**src/rtl/traffic_fsm_if.sv**
```systemverilog
// Sensor inputs and light/servo outputs of the intersection sequencer.
// The sequencer takes the slave side and the sensor/servo side takes the master side.
interface traffic_fsm_if;
    logic       car_ns;
    logic       car_sn;
    logic       car_ew;
    logic       car_we;
    logic [5:0] tfst;
    logic [1:0] vel;
    logic [6:0] phase_cnt;

    modport master (
        output car_ns,
        output car_sn,
        output car_ew,
        output car_we,
        input  tfst,
        input  vel,
        input  phase_cnt
    );

    modport slave (
        input  car_ns,
        input  car_sn,
        input  car_ew,
        input  car_we,
        output tfst,
        output vel,
        output phase_cnt
    );
endinterface

```
**src/rtl/traffic_fsm.sv**
```systemverilog
// Three-group intersection phase sequencer with demand-adaptive greens and phase skipping.
// Drives the one-hot light state and the heavy-traffic servo speed request.
module traffic_fsm #(
    parameter int T_GREEN     = 100,
    parameter int T_MIN_GREEN = 40,
    parameter int T_YELLOW    = 30,
    parameter int T_HEAVY     = 20
) (
    input  logic         clk_10Hz,
    input  logic         rst_n,
    traffic_fsm_if.slave bus
);

    localparam int HW = $clog2(T_HEAVY + 1);

    localparam logic [6:0]    CNT_GREEN_LAST = 7'(T_GREEN - 1);
    localparam logic [6:0]    CNT_MIN_GREEN  = 7'(T_MIN_GREEN - 1);
    localparam logic [6:0]    CNT_YEL_LAST   = 7'(T_YELLOW - 1);
    localparam logic [HW-1:0] HEAVY_MAX      = HW'(T_HEAVY);

    // Encodings are decoded verbatim by the servo controller.
    typedef enum logic [5:0] {
        G_NS = 6'b100000,
        Y_NS = 6'b010000,
        G_EW = 6'b001000,
        Y_EW = 6'b000100,
        G_WE = 6'b000010,
        Y_WE = 6'b000001
    } state_e;

    state_e        state_q, state_d;
    logic [5:0]    tfst_q, tfst_d;
    logic [1:0]    vel_q, vel_d;
    logic [6:0]    phase_cnt_q, phase_cnt_d;
    logic [HW-1:0] ns_heavy_q, ns_heavy_d;
    logic [HW-1:0] sn_heavy_q, sn_heavy_d;
    logic [HW-1:0] oth_heavy_q, oth_heavy_d;

    logic dem_ns;
    logic dem_ew;
    logic dem_we;
    logic yel_done;

    assign dem_ns   = bus.car_ns | bus.car_sn;
    assign dem_ew   = bus.car_ew;
    assign dem_we   = bus.car_we;
    assign yel_done = (phase_cnt_q == CNT_YEL_LAST);

    // A green only gives way when someone else is waiting; otherwise it holds.
    function automatic logic green_exit(input logic own_dem, input logic other_dem,
                                        input logic [6:0] cnt);
        green_exit = other_dem &&
                     ((cnt == CNT_GREEN_LAST) || ((cnt >= CNT_MIN_GREEN) && !own_dem));
    endfunction

    // First group in rotation order with demand wins; no demand means plain rotation.
    function automatic state_e pick_green(input logic d1, input logic d2, input logic d3,
                                          input state_e g1, input state_e g2, input state_e g3);
        if (d1)
            pick_green = g1;
        else if (d2)
            pick_green = g2;
        else if (d3)
            pick_green = g3;
        else
            pick_green = g1;
    endfunction

    function automatic logic [HW-1:0] sat_inc(input logic [HW-1:0] v);
        sat_inc = (v == HEAVY_MAX) ? v : v + 1'b1;
    endfunction

    always_comb begin
        state_d = state_q;
        case (state_q)
            G_NS:    if (green_exit(dem_ns, dem_ew | dem_we, phase_cnt_q)) state_d = Y_NS;
            Y_NS:    if (yel_done) state_d = pick_green(dem_ew, dem_we, dem_ns, G_EW, G_WE, G_NS);
            G_EW:    if (green_exit(dem_ew, dem_ns | dem_we, phase_cnt_q)) state_d = Y_EW;
            Y_EW:    if (yel_done) state_d = pick_green(dem_we, dem_ns, dem_ew, G_WE, G_NS, G_EW);
            G_WE:    if (green_exit(dem_we, dem_ns | dem_ew, phase_cnt_q)) state_d = Y_WE;
            Y_WE:    if (yel_done) state_d = pick_green(dem_ns, dem_ew, dem_we, G_NS, G_EW, G_WE);
            default: state_d = G_NS;
        endcase
    end

    always_comb begin
        phase_cnt_d = phase_cnt_q;
        if (state_d != state_q)
            phase_cnt_d = '0;
        else if (phase_cnt_q != CNT_GREEN_LAST)
            phase_cnt_d = phase_cnt_q + 7'd1;
    end

    // Heavy counters measure sustained presence during the current green only.
    always_comb begin
        ns_heavy_d  = '0;
        sn_heavy_d  = '0;
        oth_heavy_d = '0;
        if (state_q == G_NS && bus.car_ns)
            ns_heavy_d = sat_inc(ns_heavy_q);
        if (state_q == G_NS && bus.car_sn)
            sn_heavy_d = sat_inc(sn_heavy_q);
        if ((state_q == G_EW && bus.car_ew) || (state_q == G_WE && bus.car_we))
            oth_heavy_d = sat_inc(oth_heavy_q);
    end

    // Outputs are decoded from next-state values so they align with the state edge.
    always_comb begin
        tfst_d = 6'(state_d);
        vel_d  = 2'b00;
        case (state_d)
            G_NS: begin
                vel_d[1] = (ns_heavy_d == HEAVY_MAX);
                vel_d[0] = (sn_heavy_d == HEAVY_MAX);
            end
            G_EW, G_WE: vel_d[0] = (oth_heavy_d == HEAVY_MAX);
            default:    vel_d = 2'b00;
        endcase
    end

    always_ff @(posedge clk_10Hz or negedge rst_n) begin
        if (!rst_n) begin
            state_q     <= G_NS;
            tfst_q      <= 6'(G_NS);
            vel_q       <= 2'b00;
            phase_cnt_q <= '0;
            ns_heavy_q  <= '0;
            sn_heavy_q  <= '0;
            oth_heavy_q <= '0;
        end else begin
            state_q     <= state_d;
            tfst_q      <= tfst_d;
            vel_q       <= vel_d;
            phase_cnt_q <= phase_cnt_d;
            ns_heavy_q  <= ns_heavy_d;
            sn_heavy_q  <= sn_heavy_d;
            oth_heavy_q <= oth_heavy_d;
        end
    end

    assign bus.tfst      = tfst_q;
    assign bus.vel       = vel_q;
    assign bus.phase_cnt = phase_cnt_q;

endmodule

```
**src/flat_wrapper.sv**
```systemverilog
// flat-port wrapper written by rule: the top's interface ports become plain ports
module traffic_fsm_flat 
#(
    parameter int T_GREEN     = 100,
    parameter int T_MIN_GREEN = 40,
    parameter int T_YELLOW    = 30,
    parameter int T_HEAVY     = 20
)
  (clk_10Hz, rst_n, bus_car_ns, bus_car_sn, bus_car_ew, bus_car_we, bus_tfst, bus_vel, bus_phase_cnt);
  traffic_fsm_if bus_i ();
  input  logic clk_10Hz;
  input  logic rst_n;
  input wire logic [$bits(bus_i.car_ns)-1:0] bus_car_ns;
  input wire logic [$bits(bus_i.car_sn)-1:0] bus_car_sn;
  input wire logic [$bits(bus_i.car_ew)-1:0] bus_car_ew;
  input wire logic [$bits(bus_i.car_we)-1:0] bus_car_we;
  output wire logic [$bits(bus_i.tfst)-1:0] bus_tfst;
  output wire logic [$bits(bus_i.vel)-1:0] bus_vel;
  output wire logic [$bits(bus_i.phase_cnt)-1:0] bus_phase_cnt;
  assign bus_i.car_ns = bus_car_ns;
  assign bus_i.car_sn = bus_car_sn;
  assign bus_i.car_ew = bus_car_ew;
  assign bus_i.car_we = bus_car_we;
  assign bus_tfst = bus_i.tfst;
  assign bus_vel = bus_i.vel;
  assign bus_phase_cnt = bus_i.phase_cnt;
  traffic_fsm #(.T_GREEN(T_GREEN), .T_MIN_GREEN(T_MIN_GREEN), .T_YELLOW(T_YELLOW), .T_HEAVY(T_HEAVY)) u_core (.clk_10Hz(clk_10Hz), .rst_n(rst_n), .bus(bus_i));
endmodule
```
**config.mk**
```make
export PLATFORM = asap7
export DESIGN_NAME = traffic_fsm_flat
export DESIGN_NICKNAME = d
export VERILOG_FILES = /design/src/rtl/traffic_fsm_if.sv /design/src/rtl/traffic_fsm.sv /design/src/flat_wrapper.sv
export SDC_FILE = /design/constraint.sdc
export NUM_CORES = 1
export LEC_CHECK = 0
export ABC_AREA = 1
export BUFFER_PORTS_ARGS = -buffer_cell BUFx3_ASAP7_75t_R
export CAP_MARGIN = 20
export CORE_MARGIN = 2
export CORE_UTILIZATION = 60
export CORNER = BC
export DETAILED_ROUTE_END_ITERATION = 8
export PLACE_DENSITY = 0.86
export SYNTH_ARGS = -nofsm -noshare
export SYNTH_HDL_FRONTEND = slang
export SYNTH_SLANG_ARGS = --single-unit
```
**constraint.sdc**
```tcl
# times in ps, capacitances in fF
create_clock -name clk_10Hz -period 230 [get_ports clk_10Hz]
set_input_delay 23 -clock clk_10Hz [delete_from_list [all_inputs] [get_ports clk_10Hz]]
set_output_delay 23 -clock clk_10Hz [all_outputs]
set_load 10 [all_outputs]
```
==> summary.md, run 1 <==
| Metric | Value |
|---|---|
| Clk sinks | `30` |
| Final Skew | `2.96 ps` |
| Max-cap viol count | `0` |
| Worst vdd rail ir drop | `0.00462 V` |
| Unrepaired setup endpoints after global routing | `true` |
| Synth Warn # | `1` |
| Initial Utilization | `0.618` |
| Post-synth top flop | `DFFASRHQNx1` |
| Clock transition at path regs | `21 ps` |
| Yosys top cell by area | `DFFASRHQNx1` |
| Share of layout cells above drive strength 1 | `0.325` |
| WP data required | `253 ps` |
| Cell count after synthesis | `251` |
| Top cell type's share of synthesized area | `0.341` |
| Detail Placement HPWL | `482 µm` |
| Final net count | `332` |
| Die Height | `11.5 µm` |
| Status | `complete, no violations` |
| First-pass GRT wire length | `980 µm` |
| Worst Path Max Fanout | `7` |
| Leak pwr | `23.3 nW` |
| CTS Buf Count | `5` |
| Setup Viol. Count Final | `0` |
| Avg Vias per Cell | `6.02` |
| Synth cell types | `32` |
| Synth-to-Final Area Change | `21.9%` |
| Vias | `2289` |
| Fmax | `4420 MHz` |
| Placer Congestion | `0.574` |
| Arrival time at the worst endpoint | `249 ps` |
| Async S/R FF share, synth | `1.00` |
| Final Util | `0.754` |
| Critical path capture point type | `register` |
| DRC viols | `0` |
| CTS tree | `built` |
| Pin count of the biggest net entering global routing | `31` |
| Worst slack at placement | `-0.894 ps` |
| Drt wl/cell | `1.57 µm` |
| Total core area | `53.9 µm²` |
| Deepest clock path buffer count | `2` |
| Mapped cell area | `33.3 µm²` |
| Final Max Tran Viols | `0` |
| Vias in the first global route | `2166` |
| H-tree levels | `2` |
| Worst-case headroom to the max-slew limit | `0.773` |
| Pwr per Cell Area | `17100 nW/µm²` |
| Final hold vios | `0` |
| Seq/Total Area, Yosys | `0.341` |
| Tot Pwr | `0.000696 W` |
| Reg2Reg Setup Slack | `4 ps` |
| Total GRT Usage | `0.0558` |
| Pre-Repair DR Iteration Count | `3` |
| Hold WC Path Type | `in -> reg` |
| Tcrit/Tclk final | `0.984` |
| Antenna diodes | `0` |
| Post-route ant nets | `0` |
| Setup CP Type | `reg -> reg` |
| Tmin final | `226 ps` |
| Setup_tns | `0 ps` |
| Avg Cell Area, Syn | `0.133 µm²` |
| Post-Place Cells | `365` |
| Final Non-Filler Cells | `380` |
| Crit start category | `register` |
| Worst-Skew Late Latency | `37 ps` |
| Top post-synthesis cells by area | `DFFASRHQNx1, NOR3x1, NAND2x1, NOR2x1, OAI21x1` |
| Post-CTS sizing | `0` |
| Site Rows | `27` |
| Port bufs | `20` |
| Die width | `11.5 µm` |
| DRT Wirelength | `598 µm` |
| Slew @ Worst Pin | `72.6 ps` |
| Worst setup margin | `3.65 ps` |
| Count of state elements after synthesis | `30` |
| Die Footprint | `131 µm²` |
| I/O pin total | `21` |
| 1st-iter DRT viols | `51` |
| CTS root buffer | `BUFx2` |
| Congestion Overflow GR | `0` |
[synth_stat cells, types with 2 or more instances]
cell	n
INVx1	38
DFFASRHQNx1	30
NAND2x1	28
NOR2x1	25
NOR3x1	16
OAI21x1	15
AND2x2	13
AOI21x1	11
INVx2	10
AND3x1	9
NAND2x2	8
AO21x1	6
NOR2x2	6
XOR2x2	5
NAND3x1	4
OR4x1	4
OA21x2	3
XNOR2x2	3
AND5x1	2
AO31x2	2
OR3x1	2
[logic make-up (layout without fill, tap and decap cells)]
logic type                Yosys count  in the layout  synth area share
and+or+nand+nor                   120            120             0.393
buffers and inverters              51             97            0.0774
AOI/OAI and AO/OA                  41             41             0.149
DFF                                30             30             0.341
xor gates and xnor gates            8              8            0.0385
other                               1             30           0.00131
[worst paths after layout]
path,startpoint,to,depth (start not counted)
worst max register to register,u_core.bus.phase_cnt[1],u_core.bus.phase_cnt[0],12
worst max-delay path,u_core.bus.phase_cnt[1],u_core.bus.phase_cnt[0],12
min in group asynchronous,rst_n,u_core.bus.phase_cnt[5],3
worst min-delay path,bus_car_ns,u_core.ns_heavy_q[3],3
worst min register to register,u_core.oth_heavy_q[0],u_core.oth_heavy_q[0],1
max in group asynchronous,rst_n,u_core.state_q[5],3
[stage by stage]
step,hold slack (ps),area [µm²]
2_1_floorplan,-2.79,34.7
3_3_place_gp,31.6,38.9
3_5_place_dp,31.7,38.9
4_1_cts,2.15,40.0
5_1_grt,9.69,40.6
6_report,11.8,40.6
[critical path, stage by stage (launching register included)]
cell         delay (ps)
DFFASRHQNx1          63
INVx4                12
NOR2x2               10
NAND2x2              17
NOR2x2               14
INVx5                12
OAI21x1              10
OAI21x1               8
NAND2x1              12
OAI21x1              13
OAI21x1              11
BUFx6f               18
NOR3x1                9
[what timing repair did]
item / CTS / global route
setup buffers: 1 / 5
pin swaps: 1 / 8
setup endpoints to repair: 7 / 7
hold buffers: 1 / 1
endpoints found under the hold margin: 29 / 1
[sequential cells by signal, indices dropped and copies added (netlist names)]
| register | cells |
|---|---|
| u_core.bus.vel | 2 |
| u_core.bus.phase_cnt | 7 |
| u_core.sn_heavy_q | 5 |
| u_core.oth_heavy_q | 5 |
| u_core.state_q | 6 |
| u_core.ns_heavy_q | 5 |
[per-layer routing]
| layer | vias up | track usage | wire length [µm] |
|---|---|---|---|
| M5 | 0 | 0.0184 | 14 |
| M2 | 1257 | 0.113 | 209 |
| M3 | 101 | 0.125 | 330 |
| M6 | 0 | 0 | 0 |
| M4 | 19 | 0.0116 | 43 |
| M1 | 912 | - | - |
| M7 | - | 0 | 0 |
[cell usage in the layout (no fill, tap or decap), drive strengths merged]
master / count
OR3: 2
OR2: 1
INV: 50
OA21: 3
OAI22: 1
AND3: 10
NAND3: 5
OA211: 1
AND2: 13
XOR2: 5
AOI21: 11
AOI22: 1
AO31: 2
NOR3: 16
AND5: 2
DFFASRHQN: 30
TIEHI: 30
NOR2: 31
NAND2: 36
AO21: 6
BUF: 47
OR4: 4
OAI21: 15
XNOR2: 3
OA31: 1
[power breakdown]
part / internal (W) / switching, W / leakage (nW) / total, W
clock network: 0.0000876 / 0.0000674 / 0.674 / 0.000155
registers: 0.000163 / 0.0000346 / 3.13 / 0.000198
logic: 0.000133 / 0.000210 / 19.5 / 0.000343
total: 0.000384 / 0.000312 / 23.3 / 0.000696
[area by class of cell]
cell class	count	area, µm²
sequential	30	11.4
fill	297	13.3
clock buffer	7	0.831
multi-input combinational	169	19.4
tie	30	1.31
timing repair buffer	40	3.70
inverter	50	2.45
tap	54	1.57
No activity file was read; power rests on OpenSTA's default activity.
==> inputs of run 2 (changes only) <==
- BUFFER_PORTS_ARGS: -buffer_cell BUFx3_ASAP7_75t_R -> unset
- CORE_UTILIZATION: 60 -> 63
- DONT_BUFFER_PORTS: unset -> 1
- PLACE_DENSITY: 0.86 -> 0.85
==> run 2 against run 1 <==
Combinational power fell by 4%. Clock-buffer cell count did not move. Power shrank 8.3%. Routed wire length shrank 0.17%. Critical endpoint is now u_core.bus.phase_cnt[1]. Maximum frequency increased by 0.42%. Register-to-register slack is essentially flat. Clock skew shrank 0.27 ps. Critical path depth is 1 lower. Highest routed layer unchanged. Worst hold slack got worse by 9.7 ps. Die area decreased by 3.1%.
==> summary.md, run 2 (same netlist as run 1, synthesis figures left out) <==
| Metric | Value |
|---|---|
| Avg Vias per Cell | `6.25 (+3.7%)` |
| Pre-Repair DR Iteration Count | `4 (+1)` |
| Largest stage delay, worst path | `55 ps (-8 ps)` |
| Unrepaired setup endpoints after global routing | `true` |
| Fill cells | `262 (-12%)` |
| CP bufs+invs | `2 (-1)` |
| Tmin final | `225 ps (-0.936 ps)` |
| Initial Utilization | `0.661 (+0.0431)` |
| Post-route ant nets | `0 (unchanged)` |
| Tot Pwr | `0.000638 W (-8.3%)` |
| Deepest clock path buffer count | `2 (unchanged)` |
| Worst slack at placement | `1.26 ps (+2.15 ps)` |
| Worst-case headroom to the max-slew limit | `0.658 (-0.115)` |
| Busiest layer in global routing | `M3` |
| Detail Placement HPWL | `484 µm (+0.35%)` |
| Congestion Overflow GR | `0 (unchanged)` |
| Setup CP Type | `reg -> reg` |
| I/O pin total | `21 (unchanged)` |
| Clk sinks | `30 (unchanged)` |
| Worst Path Max Fanout | `6 (-1)` |
| CTS root buffer | `BUFx2` |
| Sequential share of power | `0.311 (+0.027)` |
| Max reg flops | `7 (unchanged)` |
| Dpl cell area | `37.9 µm² (-2.6%)` |
| Synth-to-Final Area Change | `18.3%` |
| Final Skew | `2.69 ps (-0.267 ps)` |
| Multi-input gate area | `19.4 µm² (unchanged)` |
| Slew @ Worst Pin | `109 ps (+36.8 ps)` |
| Most frequent cells in the layout | `INVx1, DFFASRHQNx1, TIEHIx1, NAND2x1, BUFx3` |
| Hold WC Path Type | `in -> reg` |
| Arrival time at the worst endpoint | `251 ps (about the same)` |
| Crit-path cells | `NOR2x1 > NAND2x2 > NOR2x2 > INVx5 > NOR2x2 > OAI21x1 > NAND2x1 > OAI21x1 > OAI21x1 > BUFx3 > NOR3x1` |
| Total core area | `50.4 µm² (-6.5%)` |
| Total GRT Usage | `0.0591 (+0.00331)` |
| Most frequent CP cell | `OAI21x1` |
| CTS Buf Count | `5 (unchanged)` |
| Critical path capture point type | `register` |
| Pin count of the biggest net entering global routing | `31 (unchanged)` |
| Worst setup margin | `4.58 ps (+0.936 ps)` |
| Hold_ws | `2.04 ps (-9.72 ps)` |
| Die width | `11.3 µm (-1.6%)` |
| Pwr per Cell Area | `16200 nW/µm² (-5.5%)` |
| M3 usage | `0.135 (+0.00927)` |
| Max-cap viol count | `0 (unchanged)` |
| Setup_tns | `0 ps (unchanged)` |
| Final hold vios | `0 (unchanged)` |
| Die Height | `11.3 µm (-1.6%)` |
| Antenna diodes | `0 (unchanged)` |
| Critical path's top delay family | `simple AND/OR/NAND/NOR gates` |
| M2 Use GR | `0.114 (+0.00178)` |
| 1st-iter DRT viols | `38 (-25%)` |
| Reg area | `11.4 µm² (unchanged)` |
| H-tree levels | `2 (unchanged)` |
| Finished Cell Area | `39.4 µm² (-3.0%)` |
| Tcrit/Tclk final | `0.980 (-0.00407)` |
| Commonest non-fill, non-tap cell in the layout | `INVx1` |
| Comb pwr share | `0.515 (+0.022)` |
| CP max stage cell | `DFFASRHQNx1` |
| Internal power | `0.000327 W (-15%)` |
| Worst vdd rail ir drop | `0.00379 V (-18%)` |
| Port bufs | `0 (-100%)` |
| Crit start category | `register` |
| Vias | `2312 (+1.0%)` |
| Final net count | `323 (-2.7%)` |
| Placer Congestion | `0.589 (+2.6%)` |
| First-pass GRT wire length | `964 µm (-1.6%)` |
| Worst-Skew Late Latency | `37 ps (about the same)` |
| Drt wl/cell | `1.61 µm (+2.5%)` |
| DRC viols | `0 (unchanged)` |
| Share of layout cells above drive strength 1 | `0.311 (-0.0138)` |
| CTS tree | `built` |
| Reg2Reg Setup Slack | `5 ps (about the same)` |
| Clock power frac | `0.174 (-0.049)` |
| Vias in the first global route | `2193 (+1.2%)` |
| Clock transition at path regs | `21 ps (about the same)` |
| Status | `complete, no violations` |
| Leak pwr | `21.9 nW (-6.2%)` |
| Die Footprint | `127 µm² (-3.1%)` |
| DRT Wirelength | `597 µm (-0.17%)` |
| Site Rows | `26 (-3.7%)` |
| WP data required | `255 ps (+2 ps)` |
| Sw Pwr | `0.000311 W (-0.42%)` |
| Final Max Tran Viols | `0 (unchanged)` |
| Switching Fraction | `0.487 (+0.0387)` |
| M4 Track Usage GR | `0.0231 (+0.0114)` |
| Fmax | `4440 MHz (+0.42%)` |
| Setup Viol. Count Final | `0 (unchanged)` |
run 2: final cells by class:
type,instances,area share
Clock buffer,7,0.0129
Inverter,50,0.0625
Clock inverter,1,0.00185
Tie cell,30,0.0333
Multi-Input combinational cell,169,0.492
Sequential cell,30,0.288
Timing Repair Buffer,31,0.0706
Tap cell,52,0.0384
run 2: power by group through the flow:
stage,registers [W],logic [W],clock network [W]
floorplan,0.000207,0.000254,0
global placement,0.000208,0.000301,0
detailed placement,0.000209,0.000303,0
CTS,0.000205,0.000312,0.000112
global route,0.000200,0.000340,0.000119
finish,0.000198,0.000328,0.000111
run 2: timing repair:
item / 4_1_cts / 5_1_grt
hold buffers: 3 / 0
pin swaps: 1 / 5
resized for setup: 0 / 1
setup endpoints to repair: 5 / 7
setup buffers: 2 / 5
endpoints found under the hold margin: 32 / 0
run 2: final timing paths:
check / cells past startpoint / start / end
min in group asynchronous: 2 / rst_n / u_core.bus.phase_cnt[3]
worst max register to register: 11 / u_core.bus.phase_cnt[2] / u_core.bus.phase_cnt[1]
worst min register to register: 1 / u_core.oth_heavy_q[0] / u_core.oth_heavy_q[0]
worst max-delay path: 11 / u_core.bus.phase_cnt[2] / u_core.bus.phase_cnt[1]
worst min-delay path: 3 / bus_car_sn / u_core.sn_heavy_q[2]
max in group asynchronous: 2 / rst_n / u_core.state_q[5]
run 2: per-layer routing:
layer,wire length (µm),vias up
M1,-,895
M2,198,1265
M3,323,134
M4,60,18
M5,14,0
M6,0,0
M7,0,-
run 2: worst min-delay path: stages:
cell	delay (ps)
NAND2x1	10
OR3x1	14
INVx1	6
run 2: stage by stage:
| stage | instances | utilization |
|---|---|---|
| after floorplan | 280 | - |
| after global placement | 352 | 0.752 |
| after detailed placement | 352 | 0.752 |
| after CTS | 365 | 0.772 |
| after global routing | 370 | 0.782 |
| final | 370 | 0.782 |
==> inputs of run 3 (changes only) <==
- REMOVE_ABC_BUFFERS: unset -> 1
==> run 3 against run 2 <==
Sequential power about the same. Via count decreased by 4.9%. Clock-buffer cell count unchanged. Combinational power increased by 2%. Power decreased by 1.3%. Routed wire length decreased by 5.7%. Die area unchanged. Worst hold slack got worse by 2.2 ps. The flow now finishes with violations (hold timing). Sequential share of layout area increased by 0.26 points. Clock skew increased by 0.51 ps. First-iteration DRC count increased by 45%. Critical path depth decreased by 2.
==> summary.md, run 3 (same netlist as run 1, synthesis figures left out) <==
| Metric | Value |
|---|---|
| CTS Buf Count | `5 (unchanged)` |
| Commonest non-fill, non-tap cell in the layout | `INVx1` |
| Busiest layer in global routing | `M2` |
| Synth-to-Final Area Change | `17.2%` |
| I/O pin total | `21 (unchanged)` |
| Site Rows | `26 (unchanged)` |
| Total core area | `50.4 µm² (unchanged)` |
| Worst slack at placement | `0.234 ps (-1.03 ps)` |
| Pwr per Cell Area | `16100 nW/µm² (-0.38%)` |
| Failing checks | `hold timing` |
| Post-route ant nets | `0 (unchanged)` |
| Hold_ws | `-0.166 ps (-2.20 ps)` |
| Final net count | `320 (-0.93%)` |
| Most frequent cells in the layout | `INVx1, DFFASRHQNx1, TIEHIx1, NAND2x1, NOR2x1` |
| Slew @ Worst Pin | `104 ps (-5.06 ps)` |
| Clock power frac | `0.161 (-0.013)` |
| Setup CP Type | `reg -> reg` |
| Largest stage delay, worst path | `62 ps (+7 ps)` |
| Critical path capture point type | `register` |
| Crit start category | `register` |
| Final hold vios | `3 (+3)` |
| Fill cells | `251 (-4.2%)` |
| Deepest clock path buffer count | `2 (unchanged)` |
| Die Footprint | `127 µm² (unchanged)` |
| DRC viols | `0 (unchanged)` |
| Final Skew | `3.20 ps (+0.511 ps)` |
| WP data required | `253 ps (-2 ps)` |
| M4 Track Usage GR | `0.0250 (+0.00192)` |
| Antenna diodes | `0 (unchanged)` |
| Leak pwr | `21.6 nW (-1.1%)` |
| M3 usage | `0.118 (-0.0166)` |
| Multi-input gate area | `19.3 µm² (-0.30%)` |
| M2 Use GR | `0.120 (+0.00568)` |
| First-pass GRT wire length | `922 µm (-4.4%)` |
| Sw Pwr | `0.000300 W (-3.4%)` |
| Die width | `11.3 µm (unchanged)` |
| Unrepaired setup endpoints after global routing | `false` |
| Max reg flops | `7 (unchanged)` |
| Status | `complete, but fails checks` |
| Detail Placement HPWL | `474 µm (-1.9%)` |
| Critical path's top delay family | `simple AND/OR/NAND/NOR gates` |
| Die Height | `11.3 µm (unchanged)` |
| Total GRT Usage | `0.0568 (-0.00230)` |
| 1st-iter DRT viols | `55 (+45%)` |
| CP bufs+invs | `1 (-1)` |
| Vias in the first global route | `2030 (-7.4%)` |
| Tcrit/Tclk final | `0.965 (-0.0149)` |
| Most frequent CP cell | `AOI21x1` |
| Fmax | `4500 MHz (+1.5%)` |
| Clock transition at path regs | `18 ps (-3 ps)` |
| Comb pwr share | `0.530 (+0.015)` |
| Sequential share of power | `0.309 (-0.002)` |
| Reg2Reg Setup Slack | `8 ps (+3 ps)` |
| Clk sinks | `30 (unchanged)` |
| Worst-case headroom to the max-slew limit | `0.674 (+0.0158)` |
| Pre-Repair DR Iteration Count | `3 (-1)` |
| Vias | `2199 (-4.9%)` |
| Post-Place Cells | `350 (-0.57%)` |
| Drt wl/cell | `1.54 µm (-4.7%)` |
| Reg area | `11.4 µm² (unchanged)` |
| Switching Fraction | `0.477 (-0.0106)` |
| CP max stage cell | `DFFASRHQNx1` |
| Port bufs | `0 (unchanged)` |
| Crit-path cells | `NAND3x2 > INVx1 > AOI21x1 > AOI21x1 > OAI21x1 > NOR2x1 > AOI21x1 > NAND2x2 > NOR3x1` |
| Final Util | `0.775 (-0.00694)` |
| Pin count of the biggest net entering global routing | `31 (unchanged)` |
| Setup Viol. Count Final | `0 (unchanged)` |
| Worst-Skew Late Latency | `36 ps (about the same)` |
| Avg Vias per Cell | `6.01 (-3.8%)` |
| Share of layout cells above drive strength 1 | `0.293 (-0.0183)` |
| Internal power | `0.000329 W (+0.78%)` |
| Final Non-Filler Cells | `366 (-1.1%)` |
| Post-CTS sizing | `0 (unchanged)` |
| Worst Path Max Fanout | `7 (+1)` |
| CTS tree | `built` |
| H-tree levels | `2 (unchanged)` |
| Initial Utilization | `0.661 (unchanged)` |
| Max-cap viol count | `0 (unchanged)` |
| Final Max Tran Viols | `0 (unchanged)` |
| Hold WC Path Type | `in -> async` |
| CTS root buffer | `BUFx2` |
| Worst setup margin | `8.01 ps (+3.43 ps)` |
| Placer Congestion | `0.592 (+0.56%)` |
| Tmin final | `222 ps (-3.43 ps)` |
| Worst vdd rail ir drop | `0.00325 V (-14%)` |
| Congestion Overflow GR | `0 (unchanged)` |
| DRT Wirelength | `563 µm (-5.7%)` |
| Arrival time at the worst endpoint | `245 ps (-5 ps)` |
## run 3: changes by cell type in the layout (fill, tap and decap cells not counted)
cell	previous run	this run
INVx3	1	0
BUFx2	10	9
INVx2	12	10
BUFx6f	2	3
NOR2x2	7	6
BUFx3	26	23
NOR2x1	24	25
INVx1	36	38
## run 3: per-stage QoR
step	total power, W	hold slack [ps]	instance area, µm²	TNS [ps]
after floorplan	0.000463	-2.79	34.5	-93.0
after global placement	0.000511	7.34	37.7	0
after detailed placement	0.000513	7.32	37.7	0
after CTS	0.000619	1.84	38.7	0
after global routing	0.000652	1.19	39.1	0
final	0.000630	-0.166	39.1	0
## run 3: power groups by stage
stage / sequential (W) / clock (W) / combinational (W)
2_1_floorplan: 0.000206 / 0 / 0.000257
3_3_place_gp: 0.000206 / 0 / 0.000304
3_5_place_dp: 0.000207 / 0 / 0.000306
4_1_cts: 0.000203 / 0.000102 / 0.000314
5_1_grt: 0.000197 / 0.000108 / 0.000347
6_report: 0.000195 / 0.000101 / 0.000334
## run 3: worst paths after layout
path                                         start  depth (start not counted)                 endpoint
min in group clk_10Hz                   bus_car_sn                          3     u_core.sn_heavy_q[2]
setup reg to reg           u_core.bus.phase_cnt[6]                          9  u_core.bus.phase_cnt[5]
hold reg to reg              u_core.oth_heavy_q[0]                          1    u_core.oth_heavy_q[0]
hold / removal                               rst_n                          1  u_core.bus.phase_cnt[3]
max in group asynchronous                    rst_n                          1        u_core.state_q[5]
setup / recovery           u_core.bus.phase_cnt[6]                          9  u_core.bus.phase_cnt[5]
## run 3: timing repair
action | in CTS | in global routing
hold buffers | 2 | 0
setup buffers | 3 | 4
endpoints found under the setup margin | 7 | 7
endpoints found under the hold margin | 31 | 0
gates cloned | 0 | 0
pin swaps | 1 | 0
## run 3: layout make-up
| type | count | share of cell area |
|---|---|---|
| flip-flops and latches | 30 | 0.291 |
| repair buffers | 28 | 0.0664 |
| clock buffers | 7 | 0.0131 |
| multi-input cells | 169 | 0.495 |
| tie cells | 30 | 0.0336 |
| inverters | 50 | 0.0623 |
| well taps | 52 | 0.0388 |
## run 3: worst reg2reg max path, stage delays in order, from the launching register on
cell         delay, ps
DFFASRHQNx1         62
NAND3x2             33
INVx1               12
AOI21x1             15
AOI21x1             10
OAI21x1             15
NOR2x1              14
AOI21x1             15
NAND2x2             20
NOR3x1              14
## run 3: per-layer routing
metal  part of all wire  wire (µm)
M3                 0.51        286
M5                0.021         12
M6                    0          0
M4                 0.13         73
M2                 0.34        190
M7                    0          0
